## config.mk

```make
export PLATFORM = asap7
export DESIGN_NAME = adc_frame_accumulator
export DESIGN_NICKNAME = d
export VERILOG_FILES = /design/src/rtl/adc_accum_pkg.sv /design/src/rtl/adc_accum_channel.sv /design/src/rtl/adc_frame_accumulator.sv
export SDC_FILE = /design/constraint.sdc
export NUM_CORES = 2
export LEC_CHECK = 0
export BUFFER_PORTS_ARGS = -buffer_cell BUFx4_ASAP7_75t_R
export CAP_MARGIN = 40
export CORE_ASPECT_RATIO = 0.9
export CORE_MARGIN = 1
export CORE_UTILIZATION = 55
export CORNER = TC
export CTS_CLUSTER_SIZE = 28
export DETAILED_ROUTE_END_ITERATION = 10
export PLACE_DENSITY = 0.76
export SKIP_LAST_GASP = 1
export SYNTH_ARGS = -nofsm -noshare
export SYNTH_HDL_FRONTEND = slang
export SYNTH_SLANG_ARGS = --single-unit
```

## constraint.sdc

```tcl
# times in ps, capacitances in fF
create_clock -name clk -period 1340 [get_ports clk]
set_clock_uncertainty 20 [all_clocks]
set_input_delay 201 -clock clk [delete_from_list [all_inputs] [get_ports clk]]
set_output_delay 201 -clock clk [all_outputs]
set_load 5 [all_outputs]
```

## src/rtl/adc_accum_pkg.sv

```systemverilog
// adc_accum_pkg: shared widths, FSM state type and frame-length helpers
// for the ADC frame accumulator (adc_frame_accumulator, adc_accum_channel).
package adc_accum_pkg;

    localparam int DATA_W    = 18;
    localparam int SUM_W     = 32;
    localparam int CNT_W     = 13;
    localparam int MAX_SHIFT = 12;

    typedef enum logic {
        IDLE,
        ACCUM
    } state_t;

    // Frame length exponents above MAX_SHIFT are treated as MAX_SHIFT.
    function automatic logic [3:0] clamp_shift(input logic [3:0] s);
        return (s > 4'(MAX_SHIFT)) ? 4'(MAX_SHIFT) : s;
    endfunction

    // Number of beats in a frame, 1 .. 4096.
    function automatic logic [CNT_W-1:0] frame_len(input logic [3:0] s);
        return CNT_W'(1) << s;
    endfunction

endpackage

```

## src/rtl/adc_accum_channel.sv

```systemverilog
// adc_accum_channel: per-channel running sum/count (and min/max when
// ADC_ACCUM_MINMAX_EN is defined) for one ADC channel of a frame.
// Ports: clk, rst (sync, active-high); beat = accepted sample beat;
// first = beat is the first of a frame (reloads instead of adding);
// sample_valid/data = this channel's sample; *_nxt = frame value
// including the current beat, sampled by the top on the last beat.
module adc_accum_channel
    import adc_accum_pkg::*;
(
    input  logic              clk,
    input  logic              rst,
    input  logic              beat,
    input  logic              first,
    input  logic              sample_valid,
    input  logic [DATA_W-1:0] data,
`ifdef ADC_ACCUM_MINMAX_EN
    output logic [DATA_W-1:0] min_nxt,
    output logic [DATA_W-1:0] max_nxt,
`endif
    output logic [SUM_W-1:0]  sum_nxt,
    output logic [CNT_W-1:0]  count_nxt
);

    logic [SUM_W-1:0] sum_q;
    logic [CNT_W-1:0] count_q;
    logic [SUM_W-1:0] contrib;

    always_comb begin
        contrib = '0;
        if (sample_valid) begin
            contrib = {{(SUM_W-DATA_W){data[DATA_W-1]}}, data};
        end
        sum_nxt   = (first ? SUM_W'(0) : sum_q) + contrib;
        count_nxt = (first ? CNT_W'(0) : count_q) + CNT_W'(sample_valid);
    end

    always_ff @(posedge clk) begin
        if (rst) begin
            sum_q   <= '0;
            count_q <= '0;
        end else if (beat) begin
            sum_q   <= sum_nxt;
            count_q <= count_nxt;
        end
    end

`ifdef ADC_ACCUM_MINMAX_EN
    logic signed [DATA_W-1:0] min_q;
    logic signed [DATA_W-1:0] max_q;
    logic signed [DATA_W-1:0] sdata;
    logic                     have_prev;

    // A channel with no valid sample yet in the frame reports 0, and the
    // first valid sample seeds both extremes.
    always_comb begin
        sdata     = signed'(data);
        have_prev = !first && (count_q != '0);
        min_nxt   = first ? '0 : min_q;
        max_nxt   = first ? '0 : max_q;
        if (sample_valid) begin
            if (!have_prev || sdata < min_q) begin
                min_nxt = data;
            end
            if (!have_prev || sdata > max_q) begin
                max_nxt = data;
            end
        end
    end

    always_ff @(posedge clk) begin
        if (rst) begin
            min_q <= '0;
            max_q <= '0;
        end else if (beat) begin
            min_q <= signed'(min_nxt);
            max_q <= signed'(max_nxt);
        end
    end
`endif

endmodule

```

## src/rtl/adc_frame_accumulator.sv

```systemverilog
// adc_frame_accumulator: sums 2^accum_shift ADC beats per frame, per channel,
// and presents one result per frame on a valid/ready output register.
// Ports: clk, rst (sync, active-high); enable; accum_shift (clamped to 12);
// in_valid/in_ts/in_ch_valid/in_data = ADC beat; out_valid/out_ready
// handshake; out_ts/out_sum/out_count = frame result; dropped_frames
// (saturating). Define ADC_ACCUM_MINMAX_EN to add out_min/out_max.
module adc_frame_accumulator
    import adc_accum_pkg::*;
#(
    parameter int NUM_ADC = 16
) (
    input  logic                      clk,
    input  logic                      rst,
    input  logic                      enable,
    input  logic [3:0]                accum_shift,
    input  logic                      in_valid,
    input  logic [63:0]               in_ts,
    input  logic [NUM_ADC-1:0]        in_ch_valid,
    input  logic [NUM_ADC*DATA_W-1:0] in_data,
    output logic                      out_valid,
    input  logic                      out_ready,
    output logic [63:0]               out_ts,
    output logic [NUM_ADC*SUM_W-1:0]  out_sum,
    output logic [NUM_ADC*CNT_W-1:0]  out_count,
`ifdef ADC_ACCUM_MINMAX_EN
    output logic [NUM_ADC*DATA_W-1:0] out_min,
    output logic [NUM_ADC*DATA_W-1:0] out_max,
`endif
    output logic [15:0]               dropped_frames
);

    state_t state_q;
    state_t state_nxt;

    logic [CNT_W-1:0] beat_cnt_q;
    logic [3:0]       shift_q;
    logic [63:0]      ts_q;

    logic       beat;
    logic       first_beat;
    logic       last_beat;
    logic [3:0] eff_shift;

    logic [NUM_ADC*SUM_W-1:0] sum_nxt;
    logic [NUM_ADC*CNT_W-1:0] count_nxt;
`ifdef ADC_ACCUM_MINMAX_EN
    logic [NUM_ADC*DATA_W-1:0] min_nxt;
    logic [NUM_ADC*DATA_W-1:0] max_nxt;
`endif

    always_ff @(posedge clk) begin
        if (rst) begin
            state_q <= IDLE;
        end else begin
            state_q <= state_nxt;
        end
    end

    always_comb begin
        state_nxt = state_q;
        unique case (state_q)
            IDLE:  if (enable)  state_nxt = ACCUM;
            ACCUM: if (!enable) state_nxt = IDLE;
        endcase
    end

    // The first beat of a frame uses accum_shift directly so a one-beat
    // frame can complete on that same beat; later beats use the latch.
    always_comb begin
        beat       = (state_q == ACCUM) && enable && in_valid;
        first_beat = (beat_cnt_q == '0);
        eff_shift  = first_beat ? clamp_shift(accum_shift) : shift_q;
        last_beat  = beat &&
                     ((beat_cnt_q + CNT_W'(1)) == frame_len(eff_shift));
    end

    for (genvar i = 0; i < NUM_ADC; i++) begin : g_ch
        adc_accum_channel u_ch (
            .clk          (clk),
            .rst          (rst),
            .beat         (beat),
            .first        (first_beat),
            .sample_valid (in_ch_valid[i]),
            .data         (in_data[i*DATA_W +: DATA_W]),
`ifdef ADC_ACCUM_MINMAX_EN
            .min_nxt      (min_nxt[i*DATA_W +: DATA_W]),
            .max_nxt      (max_nxt[i*DATA_W +: DATA_W]),
`endif
            .sum_nxt      (sum_nxt[i*SUM_W +: SUM_W]),
            .count_nxt    (count_nxt[i*CNT_W +: CNT_W])
        );
    end

    always_ff @(posedge clk) begin
        if (rst) begin
            beat_cnt_q <= '0;
            shift_q    <= '0;
            ts_q       <= '0;
        end else if (state_q == ACCUM && !enable) begin
            beat_cnt_q <= '0;
        end else if (beat) begin
            beat_cnt_q <= last_beat ? '0 : beat_cnt_q + CNT_W'(1);
            if (first_beat) begin
                shift_q <= eff_shift;
                ts_q    <= in_ts;
            end
        end
    end

    // A completing frame is dropped only if the held result is not being
    // taken this cycle; an accept and a new load may share a cycle.
    always_ff @(posedge clk) begin
        if (rst) begin
            out_valid      <= 1'b0;
            out_ts         <= '0;
            out_sum        <= '0;
            out_count      <= '0;
            dropped_frames <= '0;
`ifdef ADC_ACCUM_MINMAX_EN
            out_min        <= '0;
            out_max        <= '0;
`endif
        end else if (last_beat) begin
            if (out_valid && !out_ready) begin
                if (dropped_frames != 16'hFFFF) begin
                    dropped_frames <= dropped_frames + 16'd1;
                end
            end else begin
                out_valid <= 1'b1;
                out_ts    <= first_beat ? in_ts : ts_q;
                out_sum   <= sum_nxt;
                out_count <= count_nxt;
`ifdef ADC_ACCUM_MINMAX_EN
                out_min   <= min_nxt;
                out_max   <= max_nxt;
`endif
            end
        end else if (out_valid && out_ready) begin
            out_valid <= 1'b0;
        end
    end

endmodule

```

== Word level (Yosys, flattened, before mapping) ==
Cells that the tools add are included.
Storage, ports and cells
  register bits after elaboration: 1603
  bits of input ports: 377
  output and inout port bits: 801
  logic and storage cells: 154
Operators by class
  add/subtract/negate cells: 34
  order comparisons: 1
  equality and inequality tests: 3
  shift operators: 1
  muxes and demuxes: 56
  bitwise gates (word level): 2
  reductions and logical operators: 16
Operators by type and width (number)
  32-bit 2-to-1 mux: 32
  32-bit adder: 16
  13-bit 2-to-1 mux: 17
  13-bit by 1-bit adder with 13-bit output: 16
  64-bit 2-to-1 mux: 1
  16-bit by 1-bit adder with 16-bit output (second input constant): 1
  16-bit != test (second input constant): 1
  13-bit by 1-bit adder with 13-bit output (second input constant): 1
  13-bit == test: 1
  13-bit logical NOT: 1
  1-bit by 4-bit << shifter with 13-bit output (first input constant): 1
  4-bit 2-to-1 mux: 2
  1-bit logical AND: 6
  2-bit AND reduction: 3
  3-bit AND reduction: 2
  4-bit greater-than comparator (second input constant): 1
  1-bit 2-to-1 mux: 4
  1-bit logical NOT: 2
  2-bit != test (second input constant): 1
  1-bit inverter: 2
  2-bit nonzero test: 1
  2-bit OR reduction: 1

== Logic depth before layout (Yosys ltp) ==
  depth in word-level cells: 8
  depth in mapped cells: 28
  depth with buffers taken out: 15

== Cells and area by module ==
From an unflattened synthesis, not the netlist that was laid out.
Unflattened totals
  cell total of the unflattened synthesis: 17504
  area, all modules: 2069.354 um^2
Modules (own cells, without submodules)
  adc_accum_channel: instances 16, cells each 839, area an instance 95.470 um^2, sequential area each 13.122 um^2
  adc_frame_accumulator: instances 1, cells each 4080, area an instance 541.837 um^2, sequential area each 257.483 um^2

== Worst setup path before layout ==
Ideal clock, no wire load.
  path type: register to register
  start: register beat_cnt_q[0]
  end: register g_ch[11].u_ch.sum_q[30]
  setup time: 20.1 ps
  data arrival time: 872.9 ps
  required time: 1299.9 ps
  setup slack: 426.9 ps
  stages on the path, launching flop included: 29
  path buffers: 14
  period minus slack after synthesis: 913.1 ps
  path through: DFFHQNx1 BUFx4f AND4x1 BUFx3 AND4x2 BUFx3 BUFx4f BUFx3 BUFx3 BUFx3 BUFx3 BUFx3 BUFx3 BUFx3 BUFx3 BUFx3 BUFx3 NOR2x1 FAx1 OR2x2 OA22x2 OA21x2 NAND3x1 OA211x2 AO21x1 AO222x2 AO21x1 XNOR2x2 OA211x2
Between the ends
  cells in the longest elaborated chain, start to end: 3
Ends and longest elaborated chain
  from (decl): RTL line adc_frame_accumulator.sv:35  | logic [CNT_W-1:0] beat_cnt_q;
  from (signal assigned): RTL line adc_frame_accumulator.sv:102  | beat_cnt_q <= last_beat ? '0 : beat_cnt_q + CNT_W'(1);
  13-bit logical NOT: RTL line adc_frame_accumulator.sv:71  | first_beat = (beat_cnt_q == '0);
  32-bit 2-to-1 mux: RTL line adc_accum_channel.sv:33  | sum_nxt = (first ? SUM_W'(0) : sum_q) + contrib;
  32-bit adder: RTL line adc_accum_channel.sv:33
  to (signal assigned): RTL line adc_accum_channel.sv:42  | sum_q <= sum_nxt;
  to (decl): RTL line adc_accum_channel.sv:24  | logic [SUM_W-1:0] sum_q;
Every way passes these cells.
A chain may end at the register's enable or synchronous reset.

== Worst setup path in the final report ==
  start: register beat_cnt_q[4]
  end: register out_sum[505]
Between the ends
  cells in the longest elaborated chain, start to end: 6
  elaborated cells on any way between the ends: 9
  those cells by class: add/sub (2); eq/ne (1); shift (1); mux (2); reduce/logical (3)
Ends and longest elaborated chain
  parallel branches: the longest is 6 deep, another holds 32-bit adder
  to (signal assigned): RTL line adc_frame_accumulator.sv:131  | out_sum <= sum_nxt;
  to (decl): RTL line adc_frame_accumulator.sv:23  | output logic [NUM_ADC*SUM_W-1:0] out_sum,
Parallel ways; which one is timed is not known.

==> impl_metrics.py <==
metrics = {
    "placed_design": {
        "hpwl_um": 34560,
        "numPortBuffers": 1177,
        "place_congestion": 0.6239,
        "dp_slack_ps": 330.0,
    },
    "route": {
        "vias": 140749,
        "drt_wl_total_um": 48800,
        "viasPerCell": 8.972,
        "drt_iter0_drc": 3760,
        "drtAntennaViolNets": 0,
        "dr.pass1.iters": 4,
        "drc": 0,
        "avgRoutedWirePerCell_um": 3.111,
    },
    "clock_tree": {
        "hold_buffers": 0,
        "clkTransAtPathRegs_ps": 17,
        "postCtsSetupBuffers": 0,
        "cts_tree": "built",
        "clock_path_buffers": 4,
        "h-tree-depth": 3,
        "ctsResizeCount": 0,
        "numCtsBuffers": 95,
        "root_buffer": "BUFx16f",
        "insertion_delay_ps": 130,
        "cts.sinks": 1603,
    },
    "worst_setup_path": {
        "crit_required_ps": 1424,
        "crit_fanout": 52,
        "r2r_end": "out_sum[505]",
        "regToRegSetupSlack_ps": 302,
        "reg2reg_from": "beat_cnt_q[4]",
        "path_class": "reg -> reg",
        "crit_arrival_ps": 1122,
        "crit_path_start_kind": "register",
        "endpoint_kind": "register",
        "reg2reg_depth": 13,
    },
    "outcome": {
        "status": "finished, violations left",
        "violations": "max-slew violations",
    },
    "die": {
        "initial_core_util_pct": 55.23,
        "dieArea_sq_um": 3494,
        "fp-row-count": 200,
        "coreArea_sq_um": 3248,
        "die-height_um": 56.18,
        "io-pin-count": 1178,
        "die_w_um": 62.20,
    },
    "global_routing": {
        "grt_usage_pct": 15.84,
        "use_m2_pct": 36.42,
        "m3_usage_pct": 31.85,
        "gr-total-overflow": 0,
        "grt_first_pass_wirelength_um": 70820,
        "grt_max_degree": 211,
        "grt_pass1_vias": 119146,
        "top_usage_layer": "M2",
        "m4_usage_pct": 5.082,
    },
    "finish": {
        "area_delta_synth_final_pct": 6.661,
        "n_antenna_cell": 0,
        "multi_input_area_sq_um": 1157,
        "register_area_sq_um": 467.5,
        "final_nets": 15406,
        "fillCellCount": 16998,
        "final_common_cell": "NAND2x1",
        "drive_gt1_share_pct": 38.22,
        "final_cell_mix": "NAND2x1 (1762), DFFHQNx1 (1601), INVx1 (1599)",
    },
    "synthesis": {
        "synth.distinct_cells": 44,
        "ys_ff_latch": 1603,
        "yosysSeqAreaShare_pct": 26.06,
        "synth_cells": 14905,
        "yosysWarnings": 1,
        "syn-num-nets": 15298,
        "synthesis.area_sq_um": 1794,
        "postSynthAreaPerCell_sq_um": 0.1204,
    },
    "timing": {
        "worst_slew_pin_slew_ps": 356.6,
        "setup_viol": 0,
        "hold_violations": 0,
        "fin_crit_sh_pct": 77.45,
        "fin_ws_ps": 302.2,
        "slew_headroom_pct": -11.44,
        "layout_min_cycle_time_ps": 1038,
        "slew_violations": 40,
        "max_freq_ghz": 0.9635,
        "finalSetupTns_ps": 0,
        "rsz0062_at_grt": "no",
    },
    "hold_path": {
        "holdPathStages": 1,
        "hp-class": "reg -> reg",
        "holdPathEnd": "dropped_frames[14]",
        "min_from": "dropped_frames[14]",
    },
    "job": {
        "cap_violations": 0,
    },
    "pwr": {
        "powerDensity_nw_per_um2": 1808,
        "ir_drop_mv": 1.883,
        "p_leak_nw": 1926,
    },
}
## critical path, stage by stage (launching register included)
cell,delay [ps]
DFFHQNx3,108
AND2x2,45
BUFx6f,38
NAND2x1,128
OR2x2,99
AO221x1,57
NAND3x1,20
AO31x2,24
OR5x1,73
OR3x2,118
BUFx6f,62
BUFx24,55
NAND2x1,31
OA211x2,31
## metrics by stage
stage	cells	hold slack [ps]	utilization, %	instance area [sq um]	power [mW]
2_1_floorplan	14905	34.05	-	1794	2.013
3_3_place_gp	15496	36.37	56.90	1848	2.104
3_5_place_dp	15506	36.38	57.02	1852	2.108
4_1_cts	15675	36.95	58.75	1908	3.457
5_1_grt	15687	39.88	58.90	1913	3.525
6_report	15687	37.50	58.90	1913	3.459
## area by class of cell
type                            count  share of cell area [%]
Clock buffer                      127                   2.486
Clock inverter                     42                  0.4488
Multi-Input combinational cell  10377                   60.49
Inverter                         1603                   3.670
Timing Repair Buffer             1333                   7.554
Sequential cell                  1603                   24.43
Tap cell                          602                  0.9174
## cells by family after synthesis
group / share of synthesized area [%]
compound gates: 30.79
fa+ha+maj: 0.5917
flops: 26.06
buf+inv: 9.433
simple gates: 25.18
xor+xnor: 7.948
## metal layers
metal / wire [um] / part of all wire [%]
M2: 16990 / 35
M7: 0 / 0
M4: 6415 / 13
M6: 33 / 0.068
M3: 23290 / 48
M5: 2074 / 4.2
## flip-flops by register name, indices dropped and copies added, names as in the netlist
register and count:
out_ts 64, dropped_frames 16, beat_cnt_q 13, out_count 208, g_ch.u_ch.count_q 208, g_ch.u_ch.sum_q 512
out_valid 1, state_q 1, out_sum 512, shift_q 4, ts_q 64
## cells in the mapped netlist, drive strengths merged
library cell / count / area share (%)
NAND2: 1762 / 8.6
DFFHQN: 1603 / 26
INV: 1603 / 3.9
OA211: 1338 / 8.7
BUF: 1322 / 5.5
AO21: 930 / 4.5
XNOR2: 789 / 7.1
NOR2: 650 / 3.2
OA21: 644 / 3.7
AND2: 430 / 2.1
OR3: 396 / 1.9
OR2: 380 / 1.9
AOI21: 357 / 2.3
OAI21: 323 / 2.1
AND3: 316 / 1.5
AND4: 315 / 1.8
OR4: 298 / 1.7
OR5: 238 / 1.5
OA221: 211 / 2.7
AOI211: 129 / 1.3
XOR2: 100 / 0.89
AO211: 94 / 1.2
OA22: 90 / 0.73
OAI22: 81 / 0.66
AO32: 61 / 0.40
OA31: 59 / 0.72
MAJ: 56 / 0.41
AO221: 52 / 0.42
NAND3: 42 / 0.38
NOR3: 40 / 0.36
AO22: 36 / 0.26
AOI22: 36 / 0.29
AND5: 35 / 0.23
AO31: 23 / 0.30
OA33: 22 / 0.18
FA: 16 / 0.18
AOI221: 10 / 0.11
OA222: 10 / 0.098
AO222: 6 / 0.059
AO33: 2 / 0.016
## worst max-delay path by stage
stage	from	endpoint	slack (ps)	cells after the start
after floorplan	beat_cnt_q[0]	g_ch[11].u_ch.sum_q[30]	427	28
after global placement	beat_cnt_q[4]	out_count[119]	336	13
after detailed placement	beat_cnt_q[4]	out_count[117]	330	13
after CTS	beat_cnt_q[4]	out_count[117]	327	13
after global routing	beat_cnt_q[4]	out_sum[90]	289	13
final	beat_cnt_q[4]	out_sum[505]	302	13
## power by group
part	switching (mW)	internal [mW]
clock	0.573	0.819
sequential	0.0420	1.46
combinational	0.312	0.256
No activity file was read; power rests on OpenSTA's default activity.
